==> src/rtl/ble_crc_serializer.sv <==
// BLE PDU serializer: pulls bytes over valid/ready, emits them LSB-first, then appends CRC-24.
// Optional CRC stage guarded by BLE_SER_CRC_EN; when undefined the frame ends after the PDU.
// Ports: pka_1or2m_gclk/r_tx_rst_n clock and async reset; fsm_ser_start samples pdu_len,
//  crc_init; byte_data/byte_valid/byte_ready byte handshake; bit_tick bit strobe;
//  r_data/vld_data_coded bit stream to whitener; ser_busy/ser_done/ser_underrun status;
//  crc_out live CRC register (0 without BLE_SER_CRC_EN).
module ble_crc_serializer #(
  parameter int          LEN_W    = 8,
  parameter logic [23:0] CRC_POLY = 24'h00065B
) (
  input  logic             pka_1or2m_gclk,
  input  logic             r_tx_rst_n,
  input  logic             fsm_ser_start,
  input  logic [LEN_W-1:0] pdu_len,
  input  logic [23:0]      crc_init,
  input  logic [7:0]       byte_data,
  input  logic             byte_valid,
  output logic             byte_ready,
  input  logic             bit_tick,
  output logic             r_data,
  output logic             vld_data_coded,
  output logic             ser_busy,
  output logic             ser_done,
  output logic             ser_underrun,
  output logic [23:0]      crc_out
);

  typedef enum logic [1:0] {
    S_IDLE,
    S_PDU,
    S_CRC,
    S_DONE
  } state_t;

`ifdef BLE_SER_CRC_EN
  localparam state_t PDU_END = S_CRC;
`else
  localparam state_t PDU_END = S_DONE;
`endif

  state_t           state;
  logic [LEN_W-1:0] len_q;
  logic [LEN_W-1:0] acc_cnt;
  logic [LEN_W-1:0] emit_cnt;
  logic [7:0]       hold;
  logic             hold_full;
  logic [2:0]       bit_idx;
  logic             r_data_q;
  logic             vld_q;
  logic             underrun_q;

`ifdef BLE_SER_CRC_EN
  logic [23:0] crc;
  logic [4:0]  crc_cnt;

  function automatic logic [23:0] crc_step(
    input logic [23:0] c,
    input logic        b
  );
    crc_step = {c[22:0], 1'b0} ^ ((c[23] ^ b) ? CRC_POLY : 24'h0);
  endfunction

  assign crc_out = crc;
`else
  logic unused_crc_cfg;
  assign unused_crc_cfg = ^{crc_init, CRC_POLY};
  assign crc_out = 24'h0;
`endif

  // Ready only while a byte of this frame is still owed and the hold reg is free.
  assign byte_ready = (state == S_PDU) && !hold_full
                      && (acc_cnt != len_q);

  assign r_data         = r_data_q;
  assign vld_data_coded = vld_q;
  assign ser_busy       = (state != S_IDLE);
  assign ser_done       = (state == S_DONE);
  assign ser_underrun   = underrun_q;

  always_ff @(posedge pka_1or2m_gclk or negedge r_tx_rst_n) begin
    if (!r_tx_rst_n) begin
      state      <= S_IDLE;
      len_q      <= '0;
      acc_cnt    <= '0;
      emit_cnt   <= '0;
      hold       <= 8'h0;
      hold_full  <= 1'b0;
      bit_idx    <= 3'd0;
      r_data_q   <= 1'b0;
      vld_q      <= 1'b0;
      underrun_q <= 1'b0;
`ifdef BLE_SER_CRC_EN
      crc        <= 24'h0;
      crc_cnt    <= 5'd0;
`endif
    end else begin
      vld_q <= 1'b0;
      unique case (state)
        S_IDLE: begin
          if (fsm_ser_start) begin
            len_q      <= pdu_len;
            acc_cnt    <= '0;
            emit_cnt   <= '0;
            bit_idx    <= 3'd0;
            hold_full  <= 1'b0;
            underrun_q <= 1'b0;
`ifdef BLE_SER_CRC_EN
            crc        <= crc_init;
            crc_cnt    <= 5'd0;
`endif
            state <= (pdu_len != '0) ? S_PDU : PDU_END;
          end
        end
        S_PDU: begin
          // Fill and emit are exclusive: fill needs empty, emit needs full.
          if (byte_valid && byte_ready) begin
            hold      <= byte_data;
            hold_full <= 1'b1;
            acc_cnt   <= acc_cnt + LEN_W'(1);
          end
          if (bit_tick) begin
            if (hold_full) begin
              r_data_q <= hold[bit_idx];
              vld_q    <= 1'b1;
              bit_idx  <= bit_idx + 3'd1;
`ifdef BLE_SER_CRC_EN
              crc      <= crc_step(crc, hold[bit_idx]);
`endif
              if (bit_idx == 3'd7) begin
                hold_full <= 1'b0;
                emit_cnt  <= emit_cnt + LEN_W'(1);
                if (emit_cnt == len_q - LEN_W'(1)) begin
                  state <= PDU_END;
                end
              end
            end else begin
              underrun_q <= 1'b1;
            end
          end
        end
`ifdef BLE_SER_CRC_EN
        S_CRC: begin
          if (bit_tick) begin
            r_data_q <= crc[23];
            vld_q    <= 1'b1;
            crc      <= {crc[22:0], 1'b0};
            crc_cnt  <= crc_cnt + 5'd1;
            if (crc_cnt == 5'd23) begin
              state <= S_DONE;
            end
          end
        end
`endif
        S_DONE: begin
          state <= S_IDLE;
        end
        default: begin
          state <= S_IDLE;
        end
      endcase
    end
  end

endmodule

==> config.mk <==
export PLATFORM = asap7
export DESIGN_NAME = ble_crc_serializer
export DESIGN_NICKNAME = d
export VERILOG_FILES = /design/src/rtl/ble_crc_serializer.sv
export SDC_FILE = /design/constraint.sdc
export NUM_CORES = 1
export LEC_CHECK = 0
export BUFFER_PORTS_ARGS = -buffer_cell BUFx4_ASAP7_75t_R
export CORE_MARGIN = 0.5
export CORE_UTILIZATION = 49
export CORNER = BC
export CTS_CLUSTER_DIAMETER = 40
export CTS_CLUSTER_SIZE = 40
export DETAILED_ROUTE_END_ITERATION = 8
export HOLD_SLACK_MARGIN = 10.0
export PLACE_DENSITY_LB_ADDON = 0.12
export SLEW_MARGIN = 20
export SYNTH_ARGS = -nofsm -noshare
export SYNTH_HDL_FRONTEND = slang
export SYNTH_SLANG_ARGS = --single-unit
==> constraint.sdc <==
# times in ps, capacitances in fF
create_clock -name pka_1or2m_gclk -period 195 [get_ports pka_1or2m_gclk]
set_input_delay 29.25 -clock pka_1or2m_gclk [delete_from_list [all_inputs] [get_ports pka_1or2m_gclk]]
set_output_delay 29.25 -clock pka_1or2m_gclk [all_outputs]
set_load 2 [all_outputs]
[Word level (Yosys, flattened, before mapping)]
Index checks and enable logic that the tools add are counted.
Operators by class
  reduce and logical (&&, ||, !) cells: 17
  magnitude comparators: 1
  mux-type cells: 32
  $add $sub $neg: 4
  equal/unequal tests: 12
Operators with widths (number)
  $mux 8: 5
  $pmux 8 s2: 2
  $add 8x1->8 const B: 2
  $mux 2: 6
  $mux 1: 11
  $reduce_and 5->1: 2
  $mux 3: 3
  $eq 8x8->1: 1
  $ne 2x2->1 const B: 4
  $ne 8x8->1: 1
  $reduce_and 4->1: 2
  $reduce_bool 8->1: 1
  $sub 8x1->8 const B: 1
  $ne 2x1->1 const B: 3
  $pmux 3 s2: 1
  $reduce_and 2->1: 3
  $reduce_and 3->1: 2
  $lt 3x4->1 const B: 1
  $pmux 1 s2: 2
  $pmux 2 s2: 1
  $reduce_bool 2->1: 2
  $add 3x1->3 const B: 1
  $bmux 1 s3: 1
  $eq 3x3->1 const B: 1
  5 further kinds: 7
Word-level totals
  output and inout port bits: 30
  register bits: 41
  input port bits: 45
  logic and storage cells: 76

[Depth between registers and ports, before layout]
Gate-level depths: netlist (run 1).
  word-level depth: 9
  mapped depth: 7
  gate-level depth less buffers: 5

[Least setup slack after synthesis (run 1)]
OpenSTA, ideal clock, no wires.
  path kind: flip-flop to flip-flop
  start: reg emit_cnt[2]
  end: reg emit_cnt[7]
  data required time: 180.4 ps
  library setup time: 14.6 ps
  stages on the path, launching flop included: 6
  arrival: 181.0 ps
  path buffers: 0
  period minus slack after synthesis: 195.5 ps
  slack: -0.5 ps
  path through: DFFASRHQNx1 OR4x1 OR4x1 OR4x1 XOR2x2 AND2x4
Between the ends
  longest elaborated chain between the ends: 5
RTL lines
  start: declaration: line 44  | logic [LEN_W-1:0] emit_cnt;
  start signal: assignment: line 131  | emit_cnt <= emit_cnt + LEN_W'(1);
  $add 8x1->8: line 131
  $mux 8: line 129  | if (bit_idx == 3'd7) begin
  $mux 8: line 122  | if (hold_full) begin
  $mux 8: line 121  | if (bit_tick) begin
  $pmux 8 s2: line 98  | unique case (state)
No other way between the ends. The select of a mux whose other input is x is not followed.
A chain may end at the register's enable or synchronous reset.

[Final worst setup path (run 1)]
  start: reg len_q[5]
  end: out byte_ready
Between the ends
  longest elaborated chain between the ends: 2
RTL lines
  start: declaration: line 42  | logic [LEN_W-1:0] len_q;
  start signal: assignment: line 101  | len_q <= pdu_len;
  $ne 8x8->1: line 72  | && (acc_cnt != len_q);
  $logic_and 1x1->1: line 72
  end: declaration: line 18  | output logic byte_ready,
No other way between the ends.

==> flow_summary.ini, run 1 <==
[finish]
drive_above_1_share_pct = 41.6
fill_cells = 435
n_antenna_cell = 0
design_area_um2 = 50.2
layout-area-overhead-vs-synth_pct = 29.5
instances_no_fill = 470
nNetsFinal = 450

[timing]
final-hold-violation-count = 0
worstMarginPinSlew_ps = 78.6
final.setup.worst_slack_ps = -17.6
fin_crit_sh_pct = 109
max_freq_mhz = 4700
finalSetupViolations = 11
rsz0062_at_grt = true
max-slew-margin-rel_pct = 75.4
fin_skew_ps = 4.33
slew_violations = 0
period_needed_ps = 213

[grt]
grt_max_degree = 42
use_m2_pct = 22.3
overflow = 0
top_usage_layer = M2
gr-usage-m3_pct = 19.8
grt.total_usage_pct = 9.73
grt_pass1_vias = 2732
grt_pass1_wl_mm = 1.22
use_m4_pct = 2.40

[clock_network]
h-tree-depth = 2
cts_buffer_depth = 2
clk_latency_ps = 40
cts_sinks = 41
clk_pin_slew_ps = 28
cts_root_buf = BUFx2
tritoncts = done
tritoncts.num_buffers = 5

[worst_setup_path]
crit_start = len_q[5]
worst_setup_path_end_kind = output pin
max_stage_delay_ps = 51
cp.required_ps = 166
critPathBufInv = 1
worst-setup-path-type = flip-flop to output pin
r2r_end = acc_cnt[0]
critPathLaunchType = flip-flop
cp.depth = 5
cp_top_family = simple AND/OR/NAND/NOR gates
endpoint = byte_ready
cp_max_fo = 2
reg2regPathDepth = 7
rr_startpoint = len_q[5]
r2r_slack_ps = -8
worstPathArrival_ps = 183
path_cells = XNOR2x2 -> AND4x1 -> NAND2x1 -> AND3x1 -> BUFx4f
crit_slowest_cell = DFFASRHQNx1

[power]
power_frac_comb_pct = 58.1
swShare_pct = 34.5
seqPwrFrac_pct = 29.8
p_int_uw = 1150
pwr-share-clk_pct = 12.2
power.leakage_uw = 0.0291
power.switching_uw = 607
powerDensity_nw_per_um2 = 35100
ir_drop_mv = 8.06

[routing]
routedWlPerCell_um = 1.60
first_pass_iters = 4
antenna_left = 0
wl_um = 752
drt_iter0_drc = 96
vias_per_cell = 6.08
num_vias = 2859
drc = 0

[job]
cap_violations = 0

[logic_synthesis]
syn_inst = 287
synth_cell_types = 35
ys_seq_area_share_pct = 40.1
netlist_area_um2 = 38.8
syn_area_per_cell_um2 = 0.135
ys.warnings.count = 1
ys_ff_latch = 41

[die]
dieHeight_um = 9.89
core_um2 = 76.0
rows = 32
initial_core_util_pct = 51.0
die_area_um2 = 97.9
die_x_um = 9.89
num_io_pins = 75

[outcome]
violations = negative setup slack
outcome = finished with violations

[place]
placedCellCount = 434
hpwl_um = 555
placed_area_um2 = 46.1
place_congestion = 0.550
io_buffer_count = 26

[hold_path]
hold_path.class = primary input to flip-flop
==> power groups by stage <==
stage / Sequential (uW) / Clock (uW) / Combinational [uW]
final: 524 / 214 / 1020
after global routing: 532 / 225 / 1060
after CTS: 524 / 216 / 972
after detailed placement: 541 / 0 / 909
after global placement: 539 / 0 / 898
after floorplan: 549 / 0 / 736
==> metal layers <==
layer / wire length (um) / vias up
M7: 0 / -
M3: 378 / 152
M6: 0 / 0
M4: 53 / 38
M5: 28 / 0
M1: - / 1115
M2: 291 / 1554
==> state kept, by name (all words and copies together) (netlist names) <==
name,cells
acc_cnt,8
bit_idx,3
emit_cnt,8
hold,8
hold_full,1
len_q,8
r_data,1
ser_underrun,1
state,2
vld_data_coded,1
==> worst min-delay path by stage <==
stage	slack, ps	to	start	cells past startpoint
2_1_floorplan	12	acc_cnt[0]	r_tx_rst_n	0
3_3_place_gp	45	len_q[7]	r_tx_rst_n	1
3_5_place_dp	45	len_q[7]	r_tx_rst_n	1
4_1_cts	11	len_q[7]	r_tx_rst_n	2
5_1_grt	14	len_q[5]	pdu_len[5]	3
6_report	16	len_q[5]	pdu_len[5]	3
==> synth_stat cells, drive strengths merged <==
cell,number,share of area (%)
BUF,41,8.7
DFFASRHQN,41,40
INV,27,3.1
AO21,22,5.2
NAND2,21,4.9
AND3,15,3.4
OA21,15,4.0
XNOR2,15,6.2
AND2,13,3.1
OAI21,11,3.3
NOR2,9,2.0
OR4,9,2.4
OR3,7,1.6
OA211,6,1.8
OR2,6,1.4
AND4,5,1.3
OR5,5,1.5
AND5,3,0.90
AO32,3,0.90
AOI21,3,0.90
XOR2,3,1.2
AOI22,2,0.75
NAND3,2,0.83
AO22,1,0.34
TIEHI,1,0.11
TIELO,1,0.11
==> what timing repair did <==
action                     4_1_cts  5_1_grt
resized for setup                6        9
pin swaps                        8        8
setup buffers                    8        4
hold endpoints to repair        54        5
cloned                           1        0
setup endpoints to repair        4       19
hold buffers                    14        1
==> tightest hold or removal path, cell delays in order <==
cell and delay (ps):
BUFx4 16, AND2x2 14, AO21x1 12
==> cell families (layout without fill, tap and decap cells) <==
kind of cell / count (synthesis) / after routing / synth area share (%)
buffers and inverters: 68 / 124 / 11.7
DFF: 41 / 41 / 40.1
xor gates and xnor gates: 18 / 18 / 7.45
and+or+nand+nor: 95 / 95 / 23.3
other: 2 / 65 / 0.226
AOI/OAI and AO/OA: 63 / 63 / 17.2
==> metrics by stage <==
stage,total power (uW),TNS [ps],hold slack [ps],setup slack (ps),util (%)
final,1760,-70.5,16.2,-17.6,66.0
after global placement,1440,0,45.3,2.32,60.6
after floorplan,1290,0,12.3,0.376,-
after detailed placement,1450,0,44.5,0.968,60.6
after CTS,1710,-42.7,10.7,-17.7,64.5
after global routing,1820,-114,14.2,-21.8,66.0
==> placed cells by master (no fill, tap or decap), types with 11 or more instances in the layout <==
cell type / n
BUFx3: 39
AO21x1: 16
OAI21x1: 11
BUFx4: 25
BUFx2: 21
TIELOx1: 24
XNOR2x2: 15
OA21x2: 15
DFFASRHQNx1: 41
TIEHIx1: 41
NAND2x1: 18
AND3x1: 15
INVx1: 26
==> area by class of cell <==
cell class | count | area, um^2 | share of cell area (%)
multi-input combinational | 176 | 19.3 | 38.5
sequential | 41 | 15.5 | 31.0
timing repair buffer | 89 | 8.49 | 16.9
tie | 65 | 2.84 | 5.67
tap | 64 | 1.87 | 3.72
inverter | 27 | 1.20 | 2.38
clock buffer | 8 | 0.904 | 1.80
No activity file was read; power rests on OpenSTA's default activity.
==> run 2: changes to the inputs <==
--- a/config.mk
+++ b/config.mk
@@ -6,6 +6,7 @@
 export NUM_CORES = 1
 export LEC_CHECK = 0
 export BUFFER_PORTS_ARGS = -buffer_cell BUFx4_ASAP7_75t_R
+export CORE_ASPECT_RATIO = 1.75
 export CORE_MARGIN = 0.5
 export CORE_UTILIZATION = 49
 export CORNER = BC
==> constraint.sdc (replaced) <==
# times in ps, capacitances in fF
create_clock -name pka_1or2m_gclk -period 190 [get_ports pka_1or2m_gclk]
set_input_delay 28.5 -clock pka_1or2m_gclk [delete_from_list [all_inputs] [get_ports pka_1or2m_gclk]]
set_output_delay 28.5 -clock pka_1or2m_gclk [all_outputs]
set_load 2 [all_outputs]
==> run 2 against run 1 <==
  * Via count down 0.87%
  * Hold slack worse by 1.6 ps
  * Cell area grew 0.29%
  * First-iteration DRC count fell by 43%
  * Utilization fell by 0.72 points
  * Clock skew shrank 2.1 ps
  * Die area increased by 0.71%
  * Critical path type unchanged
  * Highest routed layer unchanged
  * The run still ends with negative setup slack unresolved
  * Non-clock buffer count unchanged
  * Clock power increased by 17%
  * Largest cell class unchanged
  * Setup slack worse by 2.5 ps
  * Global-route usage is 0.41 points higher
  * Critical path depth is the same
==> flow_summary.ini, run 2 (synthesized netlist as in run 1, its figures left out) <==
[timing]
fin_skew_ps = 2.27
final-hold-violation-count = 0
max_freq_mhz = 4760
max-slew-margin-rel_pct = 79.9
tns_ps = -20.1
period_needed_ps = 210
fin_crit_sh_pct = 111
whs_ps = 14.6
rsz0062_at_grt = true
final.setup.worst_slack_ps = -20.1
slew_violations = 0
worstMarginPinSlew_ps = 64.2
finalSetupViolations = 1

[grt]
use_m2_pct = 19.6
grt_pass1_wl_mm = 1.23
use_m4_pct = 1.81
overflow = 0
gr-usage-m3_pct = 24.0
grt.total_usage_pct = 10.1
grt_max_degree = 32
top_usage_layer = M3
grt_pass1_vias = 2704

[finish]
fill_cells = 453
layout_common_cells = BUFx3, DFFASRHQNx1, TIEHIx1
nNetsFinal = 450
design_area_um2 = 50.3
drive_above_1_share_pct = 41.9
n_antenna_cell = 0
layout-area-overhead-vs-synth_pct = 29.8
fin_util_pct = 65.2
final_common_cell = BUFx3

[worst_setup_path]
worst_setup_path_end_kind = output pin
max_stage_delay_ps = 50
r2r_slack_ps = 0.5
crit_start = len_q[0]
critPathLaunchType = flip-flop
reg2regPathDepth = 7
endpoint = byte_ready
rr_startpoint = state[1]
cp_max_fo = 2
worst-setup-path-type = flip-flop to output pin
worstPathArrival_ps = 182
path_cells = XNOR2x2 -> AND4x1 -> NAND2x1 -> AND3x1 -> BUFx4f
cp.required_ps = 162
r2r_end = acc_cnt[7]
crit_slowest_cell = DFFASRHQNx1

[place]
hpwl_um = 579
io_buffer_count = 26
placed_area_um2 = 47.1
place_congestion = 0.569

[outcome]
outcome = finished with violations
violations = negative setup slack

[power]
power.leakage_uw = 0.0288
pwr-share-clk_pct = 14.1
power_frac_comb_pct = 55.9
ir_drop_mv = 10.5
swShare_pct = 34.3
power.switching_uw = 612
p_int_uw = 1170
powerDensity_nw_per_um2 = 35400
seqPwrFrac_pct = 30.1

[die]
die_area_um2 = 98.6
initial_core_util_pct = 50.3
die_x_um = 7.72
num_io_pins = 75
core_um2 = 77.1
dieHeight_um = 12.8
rows = 43

[clock_network]
h-tree-depth = 2
cts_sinks = 41
tritoncts = done
clk_latency_ps = 43
cts_buffer_depth = 2
tritoncts.num_buffers = 5
clk_pin_slew_ps = 18
cts_root_buf = BUFx4

[routing]
vias_per_cell = 5.76
num_vias = 2834
wl_um = 766
routedWlPerCell_um = 1.56
drt_iter0_drc = 55
first_pass_iters = 2
antenna_left = 0
drc = 0

[hold_path]
hold_path.class = primary input to flip-flop

[job]
cap_violations = 0
-- run 2: changes by cell type in the layout (fill, tap and decap cells not counted), sizes merged --
cell / delta
BUF: -1
INV: +1
-- run 2: metal layers --
metal / vias to the layer above / wire length [um]
M4: 29 / 42
M6: 0 / 0
M1: 1115 / -
M3: 128 / 453
M7: - / 0
M5: 0 / 21
M2: 1562 / 248
-- run 2: repair_timing --
item | CTS | global route
resized for setup | 4 | 5
pin swaps | 6 | 16
hold endpoints to repair | 54 | 0
setup endpoints to repair | 4 | 14
hold buffers | 16 | 0
setup buffers | 2 | 6
-- run 2: power by group through the flow --
stage | clock [uW] | combinational [uW] | sequential (uW)
3_5_place_dp | 0 | 956 | 547
2_1_floorplan | 0 | 756 | 564
4_1_cts | 254 | 981 | 538
5_1_grt | 265 | 1040 | 544
6_report | 251 | 996 | 536
3_3_place_gp | 0 | 949 | 545
-- run 2: cell type report --
type                    count  area [um^2]  share of cell area [%]
tie cells                  65         2.84                    5.65
repair buffers             89         8.21                    16.3
multi-input cells         176         18.9                    37.6
clock inverters             1       0.0875                   0.174
clock buffers               7        0.977                    1.94
flip-flops and latches     41         15.5                    30.9
inverters                  27         1.22                    2.43
well taps                  86         2.51                    4.98
-- run 2: worst min path at each step --
stage / from / depth (start not counted) / slack, ps / to
3_3_place_gp: r_tx_rst_n / 1 / 43 / ser_underrun
2_1_floorplan: r_tx_rst_n / 0 / 12 / acc_cnt[0]
5_1_grt: pdu_len[6] / 3 / 12 / len_q[6]
3_5_place_dp: r_tx_rst_n / 1 / 43 / ser_underrun
4_1_cts: pdu_len[4] / 3 / 14 / len_q[4]
6_report: pdu_len[6] / 3 / 15 / len_q[6]
-- run 2: through the flow --
stage / worst slack, ps / total power [uW] / std cells
floorplan: -3.35 / 1320 / 350
global placement: 1.66 / 1490 / 461
detailed placement: 0.210 / 1500 / 461
CTS: -21.6 / 1770 / 487
global route: -27.0 / 1840 / 492
finish: -20.1 / 1780 / 492
-- run 2: critical path: cells and delay by family (launching register included) --
| kind | cells | cell delay, ps |
|---|---|---|
| buf+inv | 1 | 14 |
| flops | 1 | 50 |
| simple gates | 3 | 47 |
| xor+xnor | 1 | 28 |
==> run 3: changes to the inputs <==
--- a/config.mk
+++ b/config.mk
@@ -8,7 +8,7 @@
 export BUFFER_PORTS_ARGS = -buffer_cell BUFx4_ASAP7_75t_R
 export CORE_ASPECT_RATIO = 1.75
 export CORE_MARGIN = 0.5
-export CORE_UTILIZATION = 49
+export CORE_UTILIZATION = 55
 export CORNER = BC
 export CTS_CLUSTER_DIAMETER = 40
 export CTS_CLUSTER_SIZE = 40
==> constraint.sdc (replaced) <==
# times in ps, capacitances in fF
create_clock -name pka_1or2m_gclk -period 235 [get_ports pka_1or2m_gclk]
set_input_delay 35.25 -clock pka_1or2m_gclk [delete_from_list [all_inputs] [get_ports pka_1or2m_gclk]]
set_output_delay 35.25 -clock pka_1or2m_gclk [all_outputs]
set_load 2 [all_outputs]
==> run 3 against run 2 <==
  * The run now ends clean
  * First-iteration DRC count fell by 16%
  * Sequential power fell by 16%
  * Flip-flop and latch count did not move
  * Largest cell class unchanged
==> flow_summary.ini, run 3 (synthesized netlist as in run 1, its figures left out) <==
[timing]
slew_violations = 0
fin_crit_sh_pct = 96.3
finalSetupViolations = 0
max_freq_mhz = 4420
max-slew-margin-rel_pct = 73.3
whs_ps = 12.6
fin_skew_ps = 2.20
tns_ps = 0
period_needed_ps = 226
rsz0062_at_grt = false
final-hold-violation-count = 0
worstMarginPinSlew_ps = 85.5

[worst_setup_path]
crit_slowest_cell = DFFASRHQNx1
max_stage_delay_ps = 53
cp.required_ps = 200
worstPathArrival_ps = 191
critPathBufInv = 1
crit_start = len_q[7]
cp_max_fo = 3
rr_startpoint = hold_full
critPathLaunchType = flip-flop
worst_setup_path_end_kind = output pin
cp_top_family = flip-flops
path_cells = XNOR2x2 -> AND4x1 -> NAND2x1 -> AND3x1 -> BUFx4
worst-setup-path-type = flip-flop to output pin

[power]
power.leakage_uw = 0.0250
ir_drop_mv = 6.18
powerDensity_nw_per_um2 = 28300

[routing]
drt_iter0_drc = 46
drc = 0
wl_um = 700
num_vias = 2793
vias_per_cell = 6.13
routedWlPerCell_um = 1.54
antenna_left = 0
first_pass_iters = 4

[clock_network]
cts_buffer_depth = 2
tritoncts.num_buffers = 5
clk_latency_ps = 42
clk_pin_slew_ps = 17
cts_root_buf = BUFx4
h-tree-depth = 2
tritoncts = done
cts_sinks = 41

[die]
die_x_um = 7.35
dieHeight_um = 12.1
rows = 40
num_io_pins = 75
core_um2 = 67.7
initial_core_util_pct = 57.3
die_area_um2 = 88.9

[place]
io_buffer_count = 26
hpwl_um = 535
place_congestion = 0.538

[grt]
grt_pass1_vias = 2585
top_usage_layer = M3
gr-usage-m3_pct = 23.8
grt_max_degree = 42
overflow = 0
use_m2_pct = 19.6
use_m4_pct = 2.37
grt.total_usage_pct = 10.2
grt_pass1_wl_mm = 1.12

[outcome]
outcome = complete, no violations

[finish]
layout-area-overhead-vs-synth_pct = 20.7
n_antenna_cell = 0
nNetsFinal = 421
layout_common_cells = DFFASRHQNx1, TIEHIx1, BUFx4
drive_above_1_share_pct = 35.9
fill_cells = 395

[hold_path]
hp-start = byte_data[1]
hold_path.class = primary input to flip-flop

[job]
cap_violations = 0
[run 3: changes by cell type in the layout (fill, tap and decap cells not counted), sizes merged]
cell | previous run | this run
BUF | 96 | 66
[run 3: timing repair]
action | in CTS | in global routing
endpoints found under the setup margin | 1 | 1
cloned | 0 | 0
gates resized for setup | 0 | 0
endpoints found under the hold margin | 42 | 10
setup buffers | 1 | 5
hold buffers | 2 | 10
[run 3: report_power, final]
group / switching (uW) / internal (uW) / total [uW]
registers: 81.8 / 369 / 451
clock network: 86.0 / 82.0 / 168
logic: 299 / 407 / 706
total: 467 / 858 / 1320
[run 3: final cells by class]
| type | count | area, um^2 | share of cell area, % |
|---|---|---|---|
| clock buffers | 6 | 0.744 | 1.59 |
| flip-flops and latches | 41 | 15.5 | 33.2 |
| repair buffers | 60 | 5.45 | 11.7 |
| inverters | 27 | 1.20 | 2.56 |
| well taps | 80 | 2.33 | 4.99 |
| tie cells | 65 | 2.84 | 6.08 |
| clock inverters | 1 | 0.0729 | 0.156 |
| multi-input cells | 176 | 18.6 | 39.7 |
[run 3: routing by layer]
layer	vias to the layer above	wire length, um
M1	1056	-
M2	1543	217
M3	160	409
M4	34	50
M5	0	22
M6	0	0
M7	-	0
[run 3: worst paths after layout]
kind / to / slack (ps) / depth (start not counted)
hold reg to reg: bit_idx[2] / 46 / 1
max in group asynchronous: acc_cnt[2] / 198 / 2
setup reg to reg: hold[6] / 29 / 6
min in group asynchronous: vld_data_coded / 14 / 2
hold / removal: hold[1] / 13 / 2
setup / recovery: byte_ready / 9 / 5
[run 3: per-stage QoR]
step           total power (uW)  std cells  area (um^2)  util, %  setup slack [ps]
2_1_floorplan              1070        350         41.5        -              39.5
3_3_place_gp               1140        431         44.5     65.8              29.0
3_5_place_dp               1150        431         44.5     65.8              28.3
4_1_cts                    1320        441         45.6     67.4              3.37
5_1_grt                    1370        456         46.8     69.1             0.492
6_report                   1320        456         46.8     69.1              8.58
